===== src/rtl/aui_seq_pkg.sv =====
// ============================================================================
//  Module      : aui_seq_pkg
//  Description : Shared state encoding and default constants for the AUI
//                link sequencer.
//  Revision    : 1.0  initial release
// ============================================================================
`default_nettype none

package aui_seq_pkg;

   typedef enum logic [2:0] {
      IDLE      = 3'd0,
      FLUSH     = 3'd1,
      WAIT_SYNC = 3'd2,
      RUN       = 3'd3,
      DONE      = 3'd4
   } seq_state_t;

   localparam int NUMBER_LANES = 16;
   localparam int BITS_BLOCK   = 257;

endpackage

`default_nettype wire


===== src/rtl/aui_sat_counter.sv =====
// ============================================================================
//  Module      : aui_sat_counter
//  Description : Clearable up-counter that sticks at all-ones.
//  Revision    : 1.0  initial release
// ============================================================================
`default_nettype none

module aui_sat_counter #(
   parameter int CNT_W = 32
) (
   input  logic             clk,
   input  logic             rst,
   input  logic             inc_i,
   input  logic             clr_i,
   output logic [CNT_W-1:0] count_o
);

   logic [CNT_W-1:0] count_q;

   always_ff @(posedge clk or negedge rst) begin
      if (!rst) begin
         count_q <= '0;
      end else if (clr_i) begin
         count_q <= '0;
      end else if (inc_i && (count_q != '1)) begin
         count_q <= count_q + CNT_W'(1);
      end
   end

   assign count_o = count_q;

endmodule

`default_nettype wire


===== src/rtl/aui_link_sequencer.sv =====
// ============================================================================
//  Module      : aui_link_sequencer
//  Description : Test-run controller: flush, wait for lane sync, run a fixed
//                number of compared blocks, report pass/fail.
//                Optional first-error capture: define AUI_SEQ_FIRST_ERR_EN.
//  Revision    : 1.0  initial release
// ============================================================================
`default_nettype none

module aui_link_sequencer
   import aui_seq_pkg::*;
#(
   parameter int NUMBER_LANES = aui_seq_pkg::NUMBER_LANES,
   parameter int FLUSH_CYCLES = 4,
   parameter int SYNC_TIMEOUT = 1024,
   parameter int RUN_BLOCKS   = 4096,
   parameter int CNT_W        = 32
) (
   input  logic                    clk,
   input  logic                    rst,
   input  logic                    i_start,
   input  logic                    i_abort,
   input  logic [NUMBER_LANES-1:0] i_sync_lane,
   input  logic                    i_blk_valid,
   input  logic                    i_blk_err,
   output logic                    o_dut_rst,
   output logic                    o_gen_en,
   output logic                    o_chk_en,
   output logic                    o_busy,
   output logic                    o_done,
   output logic                    o_pass,
   output logic                    o_timeout,
   output logic                    o_lock_lost,
   output logic [CNT_W-1:0]        o_blk_count,
   output logic [CNT_W-1:0]        o_err_count,
`ifdef AUI_SEQ_FIRST_ERR_EN
   output logic [CNT_W-1:0]        o_first_err_blk,
   output logic                    o_first_err_vld,
`endif
   output logic [2:0]              o_state
);

   localparam int TMR_MAX = (SYNC_TIMEOUT > FLUSH_CYCLES) ? SYNC_TIMEOUT : FLUSH_CYCLES;
   localparam int TMR_W   = $clog2(TMR_MAX + 1);
   localparam logic [TMR_W-1:0] FLUSH_LAST = TMR_W'(FLUSH_CYCLES - 1);
   localparam logic [TMR_W-1:0] SYNC_LAST  = TMR_W'(SYNC_TIMEOUT - 1);
   // Wide compare so a narrow block counter can never alias the run length.
   localparam logic [63:0]      RUN_LIMIT  = 64'(RUN_BLOCKS);

   seq_state_t       state_q;
   logic [TMR_W-1:0] tmr_q;
   logic [CNT_W-1:0] blk_cnt_q;
   logic             dut_rst_q, gen_en_q, chk_en_q, busy_q, done_q, pass_q;
   logic             timeout_q, lock_q;

   logic             all_sync, start_ok, blk_take, err_take, run_full, pass_d;
   logic [CNT_W-1:0] blk_cnt_d, err_cnt;

   assign all_sync  = &i_sync_lane;
   assign start_ok  = i_start & ~i_abort & ((state_q == IDLE) | (state_q == DONE));
   assign blk_take  = i_blk_valid & ~i_abort & (state_q == RUN);
   assign err_take  = blk_take & i_blk_err;
   assign blk_cnt_d = blk_cnt_q + CNT_W'(blk_take);
   assign run_full  = blk_take & (64'(blk_cnt_d) == RUN_LIMIT);
   // The final block's error lands in the counter on the same edge as DONE.
   assign pass_d    = (err_cnt == '0) & ~err_take;

   aui_sat_counter #(.CNT_W(CNT_W)) u_err_cnt (
      .clk     (clk),
      .rst     (rst),
      .inc_i   (err_take),
      .clr_i   (start_ok),
      .count_o (err_cnt)
   );

   always_ff @(posedge clk or negedge rst) begin
      if (!rst) begin
         state_q   <= IDLE;
         tmr_q     <= '0;
         blk_cnt_q <= '0;
         dut_rst_q <= 1'b0;
         gen_en_q  <= 1'b0;
         chk_en_q  <= 1'b0;
         busy_q    <= 1'b0;
         done_q    <= 1'b0;
         pass_q    <= 1'b0;
         timeout_q <= 1'b0;
         lock_q    <= 1'b0;
      end else if (i_abort) begin
         state_q   <= IDLE;
         dut_rst_q <= 1'b0;
         gen_en_q  <= 1'b0;
         chk_en_q  <= 1'b0;
         busy_q    <= 1'b0;
         done_q    <= 1'b0;
         pass_q    <= 1'b0;
      end else begin
         case (state_q)
            IDLE, DONE: begin
               if (i_start) begin
                  state_q   <= FLUSH;
                  tmr_q     <= '0;
                  blk_cnt_q <= '0;
                  timeout_q <= 1'b0;
                  lock_q    <= 1'b0;
                  done_q    <= 1'b0;
                  pass_q    <= 1'b0;
                  busy_q    <= 1'b1;
                  dut_rst_q <= 1'b1;
               end
            end
            FLUSH: begin
               if (tmr_q == FLUSH_LAST) begin
                  state_q   <= WAIT_SYNC;
                  tmr_q     <= '0;
                  dut_rst_q <= 1'b0;
                  gen_en_q  <= 1'b1;
               end else begin
                  tmr_q <= tmr_q + TMR_W'(1);
               end
            end
            WAIT_SYNC: begin
               if (all_sync) begin
                  state_q  <= RUN;
                  chk_en_q <= 1'b1;
               end else if (tmr_q == SYNC_LAST) begin
                  state_q   <= DONE;
                  timeout_q <= 1'b1;
                  gen_en_q  <= 1'b0;
                  busy_q    <= 1'b0;
                  done_q    <= 1'b1;
                  pass_q    <= 1'b0;
               end else begin
                  tmr_q <= tmr_q + TMR_W'(1);
               end
            end
            RUN: begin
               blk_cnt_q <= blk_cnt_d;
               if (!all_sync || run_full) begin
                  state_q  <= DONE;
                  gen_en_q <= 1'b0;
                  chk_en_q <= 1'b0;
                  busy_q   <= 1'b0;
                  done_q   <= 1'b1;
                  lock_q   <= ~all_sync;
                  pass_q   <= all_sync & pass_d;
               end
            end
            default: state_q <= IDLE;
         endcase
      end
   end

`ifdef AUI_SEQ_FIRST_ERR_EN
   logic [CNT_W-1:0] first_blk_q;
   logic             first_vld_q;

   always_ff @(posedge clk or negedge rst) begin
      if (!rst) begin
         first_blk_q <= '0;
         first_vld_q <= 1'b0;
      end else if (start_ok) begin
         first_blk_q <= '0;
         first_vld_q <= 1'b0;
      end else if (err_take && !first_vld_q) begin
         first_blk_q <= blk_cnt_q;
         first_vld_q <= 1'b1;
      end
   end

   assign o_first_err_blk = first_blk_q;
   assign o_first_err_vld = first_vld_q;
`endif

   assign o_dut_rst   = dut_rst_q;
   assign o_gen_en    = gen_en_q;
   assign o_chk_en    = chk_en_q;
   assign o_busy      = busy_q;
   assign o_done      = done_q;
   assign o_pass      = pass_q;
   assign o_timeout   = timeout_q;
   assign o_lock_lost = lock_q;
   assign o_blk_count = blk_cnt_q;
   assign o_err_count = err_cnt;
   assign o_state     = state_q;

endmodule

`default_nettype wire


===== config.mk =====
export PLATFORM = ihp-sg13g2
export DESIGN_NAME = aui_link_sequencer
export DESIGN_NICKNAME = d
export VERILOG_FILES = /design/src/rtl/aui_seq_pkg.sv /design/src/rtl/aui_sat_counter.sv /design/src/rtl/aui_link_sequencer.sv
export SDC_FILE = /design/constraint.sdc
export NUM_CORES = 1
export LEC_CHECK = 0
export BUFFER_PORTS_ARGS = -buffer_cell sg13g2_buf_4
export CAP_MARGIN = 20
export CORE_MARGIN = 20
export CORE_UTILIZATION = 60
export CTS_CLUSTER_SIZE = 6
export DETAILED_ROUTE_END_ITERATION = 8
export PLACE_DENSITY = 0.86
export SYNTH_ARGS = -nofsm -noshare
export SYNTH_HDL_FRONTEND = slang
export SYNTH_SLANG_ARGS = --single-unit

===== constraint.sdc =====
create_clock -name clk -period 3.1 [get_ports clk]
set_input_delay 0.31 -clock clk [delete_from_list [all_inputs] [get_ports clk]]
set_output_delay 0.31 -clock clk [all_outputs]
set_load 0.02 [all_outputs]

==> impl_metrics.csv, run 1 <==
group,metric,value,unit
setup_path,cp.required,3.30,ns
power_and_ir_drop,seqPwrFrac,62.1,%
power_and_ir_drop,static-leakage-power,288.7,nW
floorplan,rows,31,
power_and_ir_drop,power.share.clock,27.6,%
power_and_ir_drop,switching_share,19.29,%
final_layout,multi_input_area,4389,um^2
route,dr.pass1.iters,4,
setup_path,cp_max_fo,6,
final_layout,layout-drive-gt1-share,17.63,%
setup_path,worstRegToRegCells,6,
sta,setup-violations-final,0,
global_routing,grtUsageTotal,10.03,%
sta,period_needed,1.874,ns
hold_path,holdCritPathClass,"primary input to flip-flop",
yosys,syn-num-nets,593,
clock_tree,insertion_delay,0.34,ns
floorplan,taps,0,
yosys,synth_top_area_share,46.60,%
yosys,ys_seq_elements,86,
setup_path,startpoint,"o_blk_count[2]",
clock_tree,postCtsSetupBuffers,0,
clock_tree,cts_sinks,86,
yosys,synth_cell_types,34,
yosys,yosysWarnings,1,
placement,place_hpwl,15.13,mm
yosys,synth.area.top_cells,"dfrbpq_1 47%, o21ai_1 5.8%, a21oi_1 5.3%",
job,cap_violations,0,
route,vias_per_cell,6.967,
global_routing,grt-ovfl-total,0,
floorplan,design.die.area,26490,um^2
setup_path,cp-start-kind,"flip-flop",
route,drt_iter0_markers,356,
global_routing,grt_start_max_net_pins,17,
floorplan,die_h,162.8,um
sta,final.setup.tns,0,ns
route,drc,0,
final_layout,fin_cells,692,
final_layout,seq_area,4213,um^2
setup_path,ff2ff_setup_slack,1.23,ns
power_and_ir_drop,combPwrFrac,10.3,%
clock_tree,hold_buffers,0,
setup_path,endpoint_kind,"flip-flop",
global_routing,grt_pass1_vias,4601,
sta,hold_viol_final,0,
sta,period_share,60.44,%
clock_tree,h-tree-depth,4,
sta,skew,0.01074,ns
sta,final_max_slew_viol_count,0,
route,vias,4821,
power_and_ir_drop,switchingPower,0.4881,mW
final_layout,fill_cells,665,
yosys,netlist_instances,571,
yosys,yosysTopAreaCell,"dfrbpq_1",
clock_tree,cts_made_buffers,17,
clock_tree,cts_buffer_depth,2,
route,wirelength,19.32,mm
status,outcome,"complete, but fails checks",
route,ant_nets,0,
sta,worstMarginPinSlew,0.4419,ns
sta,drv_fanout,1,
final_layout,area.growth.synth_to_final,19.27,%
setup_path,reg2reg_from,"o_blk_count[2]",
clock_tree,cts_resized,0,
global_routing,grt_pass1_wl,30.53,mm
sta,max_clock_freq,0.5337,GHz
setup_path,cp.arrival,2.07,ns
placement,port_buffers,96,
global_routing,antenna_found_initial,0,
placement,dp_cells,665,
power_and_ir_drop,p_per_area,234.6,nW/um^2
floorplan,core_area,14340,um^2
setup_path,r2r_end,"o_state[0]",
clock_tree,tritoncts,"done",
floorplan,die_width,162.8,um
setup_path,path_class,"flip-flop to flip-flop",
final_layout,nets,706,
power_and_ir_drop,cellInternalPower,2.042,mW
route,wl_per_cell,27.92,um
sta,slew_headroom,82.38,%
yosys,syn_area_per_cell,15.83,um^2
placement,place_congestion,0.5548,
yosys,synth_seq_area_share,46.60,%
yosys,ys.flop_type,"dfrbpq_1",
clock_tree,cts.clk_slew.worst_paths,0.04,ns
power_and_ir_drop,peakVddDrop,3.219,mV
setup_path,worstSetupEndpoint,"o_state[0]",
final_layout,n_antenna_cell,0,
floorplan,pin_count,97,
sta,rsz0062_at_grt,"false",
yosys,mappedNetlistArea,9041,um^2
clock_tree,cts-root-buf,"buf_4",
status,violations,"fanout limit",
floorplan,initial_utilization,63.04,%
[stage by stage]
step	hold WS [ns]	power, mW	utilization, %	setup WS [ns]	cell area, um^2
floorplan	0.2796	1.745	-	1.520	9041
global placement	0.2804	1.833	72.07	1.277	10340
detailed placement	0.2856	1.845	72.07	1.164	10340
CTS	0.1364	2.538	75.18	1.250	10780
global route	0.1226	2.614	75.18	1.076	10780
finish	0.1456	2.530	75.18	1.226	10780
[power by group through the flow]
stage / Combinational (mW) / Sequential (mW) / Clock [mW]
floorplan: 0.156 / 1.59 / 0
global placement: 0.246 / 1.59 / 0
detailed placement: 0.258 / 1.59 / 0
CTS: 0.260 / 1.57 / 0.708
global route: 0.289 / 1.57 / 0.752
finish: 0.261 / 1.57 / 0.698
[routing by layer]
metal	GRT usage, %	routed length [um]	vias up
Metal1	-	-	2349
Metal4	0.3468	1100	6
Metal2	26.83	9991	2242
Metal3	14.48	8189	224
Metal5	0	43	-
[how the worst min path moves through the flow]
stage / slack, ns / cells after the start / endpoint / start
detailed placement: 0.29 / 2 / o_done / o_done
global placement: 0.28 / 2 / o_done / o_done
global route: 0.12 / 1 / o_blk_count[5] / rst
finish: 0.15 / 2 / o_done / i_abort
CTS: 0.14 / 2 / o_done / i_abort
floorplan: 0.28 / 2 / tmr_q[5] / tmr_q[5]
[Yosys cell counts, drive strengths merged, types with 14 or more instances]
| library cell | instances |
|---|---|
| xnor2 | 17 |
| nand2b | 19 |
| buf | 37 |
| nand3 | 30 |
| nor3 | 26 |
| nand4 | 24 |
| a21oi | 54 |
| o21ai | 58 |
| nor4 | 25 |
| and2 | 14 |
| inv | 16 |
| nand2 | 28 |
| dfrbpq | 86 |
| nor2 | 55 |
[critical path, stage by stage (launching register included)]
cell,delay [ns]
dfrbpq_1,0.24
nand4_1,0.33
or4_1,0.36
or4_1,0.29
a221oi_1,0.29
nor3_1,0.12
o21ai_1,0.12
[logic make-up (layout without fill, tap and decap cells)]
family                 after synthesis  in the layout  synth area share (%)
AND/OR/NAND/NOR                    269            269                 28.88
buffers and inverters               53            174                 4.857
multiplexers                        11             11                 2.208
XOR/XNOR                            24             24                 3.853
AO/OA/AOI/OAI                      128            128                 13.61
flip-flops                          86             86                 46.60
[state kept, by name, summed over array words and instances (netlist names), 3 cells and up]
signal	flops
o_blk_count	32
u_err_cnt.count_o	32
tmr_q	11
o_state	3
[cell type report]
class	instances	area share [%]
clock inverters	10	0.5048
flip-flops and latches	86	39.07
multi-input cells	432	40.70
clock buffers	17	3.635
repair buffers	131	15.28
inverters	16	0.8077
[cell usage in the layout (no fill, tap or decap), drive strengths merged]
cell / n
a21o: 11
a21oi: 54
a221oi: 4
a22oi: 1
and2: 14
and3: 7
and4: 9
buf: 148
dfrbpq: 86
inv: 26
mux2: 11
nand2: 28
nand2b: 19
nand3: 30
nand3b: 7
nand4: 24
nor2: 55
nor2b: 3
nor3: 26
nor4: 25
o21ai: 58
or2: 6
or3: 11
or4: 5
xnor2: 17
xor2: 7
(Power assumes the default switching activity.)
==> run 2: changes to the inputs <==
--- a/config.mk
+++ b/config.mk
@@ -8,10 +8,10 @@
 export BUFFER_PORTS_ARGS = -buffer_cell sg13g2_buf_4
 export CAP_MARGIN = 20
 export CORE_MARGIN = 20
-export CORE_UTILIZATION = 60
+export CORE_UTILIZATION = 57
 export CTS_CLUSTER_SIZE = 6
 export DETAILED_ROUTE_END_ITERATION = 8
-export PLACE_DENSITY = 0.86
+export PLACE_DENSITY = 0.82
 export SYNTH_ARGS = -nofsm -noshare
 export SYNTH_HDL_FRONTEND = slang
 export SYNTH_SLANG_ARGS = --single-unit
==> constraint.sdc (replaced) <==
create_clock -name clk -period 1.8 [get_ports clk]
set_input_delay 0.18 -clock clk [delete_from_list [all_inputs] [get_ports clk]]
set_output_delay 0.18 -clock clk [all_outputs]
set_load 0.02 [all_outputs]
==> run 2 against run 1 <==
The run still ends with fanout limit unresolved. Sequential share of layout area down 0.77 points. Sequential power grew 73%. Clock skew fell by 0.0065 ns. Critical endpoint is now o_state[2].
==> impl_metrics.csv, run 2 (same netlist as run 1, synthesis figures left out) <==
group,metric,value,unit
global_routing,grt_pass1_wl,31.23,mm
power_and_ir_drop,switching_share,19.03,%
sta,whs,0.04541,ns
floorplan,rows,32,
setup_path,cp-start-kind,"flip-flop",
sta,slew_headroom,86.74,%
floorplan,taps,0,
route,drc,0,
sta,rsz0062_at_grt,"false",
route,wirelength,19.52,mm
setup_path,endpoint_kind,"flip-flop",
power_and_ir_drop,switchingPower,0.8286,mW
floorplan,design.die.area,27540,um^2
final_layout,fin_cells,719,
sta,final_max_slew_viol_count,0,
power_and_ir_drop,power.share.clock,27.1,%
power_and_ir_drop,p_per_area,395.8,nW/um^2
setup_path,path_class,"flip-flop to flip-flop",
clock_tree,insertion_delay,0.34,ns
job,cap_violations,0,
final_layout,nets,733,
route,metal2_length,10.41,mm
power_and_ir_drop,combPwrFrac,10.7,%
placement,place_hpwl,15.12,mm
clock_tree,cts_sinks,86,
global_routing,grt-ovfl-total,0,
status,violations,"fanout limit",
route,ant_nets,0,
clock_tree,hold_buffers,0,
final_layout,final_common_cell,"buf_4",
sta,worstMarginPinSlew,0.3324,ns
power_and_ir_drop,static-leakage-power,338.8,nW
clock_tree,cts_buffer_depth,2,
route,route.metal4.wl,855,um
sta,drv_fanout,1,
sta,period_share,92.68,%
route,vias_per_cell,6.729,
clock_tree,cts.clk_slew.worst_paths,0.03,ns
setup_path,cp.arrival,1.88,ns
final_layout,fin_util,72.32,%
floorplan,initial_utilization,59.43,%
sta,skew,0.004255,ns
final_layout,n_antenna_cell,0,
route,drt_iter0_markers,288,
route,wl_metal3,8.249,mm
final_layout,layout_common_cells,"97 x buf_4, 86 x dfrbpq_1, 58 x o21ai_1, 58 x buf_1, 54 x nor2_1",
final_layout,area.growth.synth_to_final,21.67,%
hold_path,holdCritPathClass,"primary input to async pin",
global_routing,grtUsageTotal,9.530,%
global_routing,antenna_found_initial,0,
placement,place_congestion,0.5581,
route,vias,4838,
floorplan,core_area,15210,um^2
clock_tree,h-tree-depth,4,
power_and_ir_drop,seqPwrFrac,62.2,%
power_and_ir_drop,peakVddDrop,10.62,mV
placement,dp_cells,685,
final_layout,layout-drive-gt1-share,17.80,%
sta,setup-violations-final,0,
power_and_ir_drop,power,4.354,mW
route,dr.pass1.iters,5,
floorplan,die_h,165.9,um
sta,period_needed,1.668,ns
sta,final.setup.tns,0,ns
status,outcome,"complete, but fails checks",
sta,hold_viol_final,0,
floorplan,pin_count,97,
clock_tree,cts-root-buf,"buf_4",
sta,max_clock_freq,0.5995,GHz
clock_tree,cts_made_buffers,17,
route,wl_per_cell,27.15,um
floorplan,die_width,165.9,um
global_routing,grt_start_max_net_pins,17,
power_and_ir_drop,cellInternalPower,3.525,mW
setup_path,cp.required,2.01,ns
placement,port_buffers,96,
setup_path,cp_max_fo,5,
global_routing,grt_pass1_vias,4640,
clock_tree,tritoncts,"done",
## run 2: power groups by stage
| stage | logic, mW | registers [mW] | clock network, mW |
|---|---|---|---|
| detailed placement | 0.449 | 2.73 | 0 |
| floorplan | 0.269 | 2.74 | 0 |
| finish | 0.464 | 2.71 | 1.18 |
| global placement | 0.439 | 2.73 | 0 |
| CTS | 0.456 | 2.71 | 1.20 |
| global route | 0.505 | 2.71 | 1.27 |
## run 2: critical path: stages (launching register included)
cell and delay [ns]:
dfrbpq_1 0.24, nand4_1 0.18, or4_1 0.32, or4_1 0.28, a221oi_1 0.27, or4_1 0.18
o21ai_1 0.07
## run 2: final timing paths
kind	start	to	slack, ns	depth (start not counted)
min in group clk	i_abort	o_done	0.05	2
setup reg to reg	o_blk_count[6]	o_state[2]	0.13	6
hold reg to reg	o_done	o_done	0.29	2
max in group asynchronous	rst	tmr_q[7]	1.13	4
setup / recovery	o_blk_count[6]	o_state[2]	0.13	6
hold / removal	rst	u_err_cnt.count_o[29]	0.05	1
## run 2: routing by layer
metal / vias up / share of wire, % / global-route usage [%]
Metal5: - / 0 / 0
Metal4: 0 / 4.4 / 0.1624
Metal3: 182 / 42 / 14.16
Metal2: 2238 / 53 / 25.12
Metal1: 2418 / - / -
## run 2: layout make-up
class,count,area (um^2)
Clock buffer,17,391.9
Clock inverter,10,54.43
Fill cell,671,4211
Inverter,16,87.09
Multi-Input combinational cell,432,4404
Sequential cell,86,4213
Timing Repair Buffer,158,1851
## run 2: what timing repair did
item / in CTS / in global routing
setup endpoints to repair: 0 / 16
hold endpoints to repair: 0 / 0
gates resized for setup: 0 / 3
setup buffers: 0 / 7
## run 2: through the flow
step                setup slack [ns]  cell area, um^2
detailed placement            0.1133            10480
global placement              0.1604            10480
floorplan                     0.2203             9041
finish                        0.1318            11000
global route                 0.03219            11000
CTS                          0.09829            10930
==> run 3: changes to the inputs <==
--- a/config.mk
+++ b/config.mk
@@ -8,10 +8,10 @@
 export BUFFER_PORTS_ARGS = -buffer_cell sg13g2_buf_4
 export CAP_MARGIN = 20
 export CORE_MARGIN = 20
-export CORE_UTILIZATION = 57
+export CORE_UTILIZATION = 50
 export CTS_CLUSTER_SIZE = 6
 export DETAILED_ROUTE_END_ITERATION = 8
-export PLACE_DENSITY = 0.82
+export PLACE_DENSITY = 0.74
 export SYNTH_ARGS = -nofsm -noshare
 export SYNTH_HDL_FRONTEND = slang
 export SYNTH_SLANG_ARGS = --single-unit
==> run 3 against run 2 <==
The flow still finishes with violations (fanout limit). Sequential power barely moved. Maximum frequency fell by 0.18%. Largest power group unchanged. Count of clock-buffer cells in the layout did not move. Hold slack improved by 0.055 ns. Global-route usage fell by 0.71 points. Sequential share of layout area rose by 0.051 points. Clock skew rose by 0.0012 ns. Cell count fell by 0.14%. Power rose by 0.27%.
==> impl_metrics.csv, run 3 (same netlist as run 1, synthesis figures left out) <==
group,metric,value,unit
status,outcome,"complete, but fails checks",
status,violations,"fanout limit",
global_routing,antenna_found_initial,0,
route,drc,0,
hold_path,worst_hold_path.endpoint,"o_blk_count[0]",
final_layout,fill_cells,874,
placement,post-place-ws,0.1206,ns
route,wirelength,19.71,mm
floorplan,rows,34,
clock_tree,cts-root-buf,"buf_4",
route,ant_nets,0,
setup_path,cp_slowest_cell,"or4_1",
route,vias,4727,
hold_path,min_from,"i_blk_valid",
placement,place_congestion,0.5599,
floorplan,initial_utilization,52.53,%
floorplan,pin_count,97,
global_routing,grt-ovfl-total,0,
final_layout,layout-drive-gt1-share,17.41,%
setup_path,cp_num_buf_inv,0,
sta,period_share,92.84,%
power_and_ir_drop,switching_share,19.21,%
job,cap_violations,0,
sta,skew,0.005458,ns
floorplan,core_area,17210,um^2
clock_tree,insertion_delay,0.34,ns
floorplan,taps,0,
route,wl_per_cell,27.45,um
global_routing,grt_pass1_wl,31.41,mm
route,dr.pass1.iters,6,
hold_path,holdCritPathClass,"primary input to flip-flop",
setup_path,worstRegToRegCells,6,
floorplan,die_h,174.5,um
setup_path,cp.required,2.00,ns
sta,worstMarginPinSlew,0.4457,ns
setup_path,crit_top_cell,"or4_1",
setup_path,cp-start-kind,"flip-flop",
power_and_ir_drop,combPwrFrac,10.6,%
sta,fin_ws,0.1289,ns
sta,drv_fanout,1,
sta,period_needed,1.671,ns
setup_path,endpoint_kind,"flip-flop",
setup_path,cp_max_fo,6,
setup_path,path_delay_family,"simple AND/OR/NAND/NOR gates",
placement,port_buffers,96,
clock_tree,cts_sinks,86,
power_and_ir_drop,switchingPower,0.8388,mW
global_routing,grt_start_max_net_pins,17,
global_routing,grtUsageTotal,8.815,%
setup_path,reg2reg_from,"o_blk_count[8]",
floorplan,die_width,174.5,um
power_and_ir_drop,static-leakage-power,459.2,nW
setup_path,ff2ff_setup_slack,0.13,ns
power_and_ir_drop,peakVddDrop,7.270,mV
clock_tree,h-tree-depth,4,
hold_path,whs_path_depth,4,
final_layout,n_antenna_cell,0,
final_layout,layout_common_cells,"97 x buf_4, 86 x dfrbpq_1, 59 x buf_1, 58 x o21ai_1, 54 x nor2_1",
final_layout,nets,732,
floorplan,design.die.area,30440,um^2
setup_path,max_stage_delay,0.33,ns
sta,hold_viol_final,0,
final_layout,area.growth.synth_to_final,21.51,%
power_and_ir_drop,power.share.clock,27.5,%
sta,rsz0062_at_grt,"false",
setup_path,cp.arrival,1.87,ns
global_routing,grt_pass1_vias,4760,
setup_path,crit_chain,"nand4_1 -> or4_1 -> nor4_2 -> mux2_1 -> or4_1 -> o21ai_1",
setup_path,r2r_end,"o_state[2]",
sta,slew_headroom,82.22,%
sta,final_max_slew_viol_count,0,
clock_tree,tritoncts,"done",
clock_tree,cts_made_buffers,17,
power_and_ir_drop,p_per_area,397.4,nW/um^2
route,vias_per_cell,6.584,
sta,max_clock_freq,0.5984,GHz
sta,final.setup.tns,0,ns
final_layout,final_common_cell,"buf_4",
clock_tree,cts.clk_slew.worst_paths,0.03,ns
power_and_ir_drop,seqPwrFrac,61.9,%
clock_tree,cts_buffer_depth,2,
route,drt_iter0_markers,282,
setup_path,path_class,"flip-flop to flip-flop",
power_and_ir_drop,cellInternalPower,3.526,mW
sta,setup-violations-final,0,
placement,place_hpwl,15.66,mm
==> run 3: how the worst max path moves through the flow <==
stage | from | to | slack (ns) | depth (start not counted)
2_1_floorplan | o_blk_count[8] | o_done | 0.22 | 7
3_3_place_gp | o_blk_count[8] | o_state[2] | 0.16 | 6
3_5_place_dp | o_blk_count[9] | o_done | 0.12 | 6
4_1_cts | o_blk_count[9] | o_state[2] | 0.1 | 6
5_1_grt | o_blk_count[9] | o_done | 0.002 | 6
6_report | o_blk_count[8] | o_state[2] | 0.13 | 6
==> run 3: power groups by stage <==
stage	clock network (mW)	logic, mW	registers (mW)
after global placement	0	0.447	2.73
final	1.20	0.463	2.70
after CTS	1.22	0.460	2.70
after global routing	1.30	0.508	2.71
after detailed placement	0	0.457	2.73
after floorplan	0	0.269	2.74
==> run 3: what timing repair did <==
| action | 4_1_cts | 5_1_grt |
|---|---|---|
| gates resized for setup | 0 | 1 |
| setup buffers | 0 | 1 |
| endpoints found under the setup margin | 0 | 10 |
| hold buffers | 0 | 0 |
==> run 3: cell type report <==
type / count / area, um^2 / share of cell area [%]
repair buffers: 157 / 1840 / 16.75
multi-input cells: 432 / 4400 / 40.05
clock inverters: 10 / 54.43 / 0.4955
inverters: 16 / 87.09 / 0.7927
flip-flops and latches: 86 / 4213 / 38.35
clock buffers: 17 / 391.9 / 3.567
==> run 3: worst register-to-register path: stages (launching register included) <==
cell and delay (ns):
dfrbpq_1 0.24, nand4_1 0.21, or4_1 0.33, nor4_2 0.20, mux2_1 0.25, or4_1 0.20, o21ai_1 0.10
==> run 3: per-layer routing <==
metal / wire [um] / up-vias / global-route usage (%)
Metal5: 2 / - / 0
Metal4: 490 / 2 / 0.1032
Metal3: 8843 / 110 / 14.07
Metal2: 10370 / 2207 / 22.01
Metal1: - / 2408 / -
==> run 3: through the flow <==
step	util, %	total power, mW	cell area (um^2)	hold WS, ns	cells
after floorplan	-	3.005	9041	0.2770	571
after global placement	61.12	3.177	10520	0.2826	690
after detailed placement	61.12	3.189	10520	0.2940	690
after CTS	63.71	4.385	10970	0.09118	717
after global routing	63.83	4.516	10990	0.08333	718
final	63.83	4.366	10990	0.1006	718
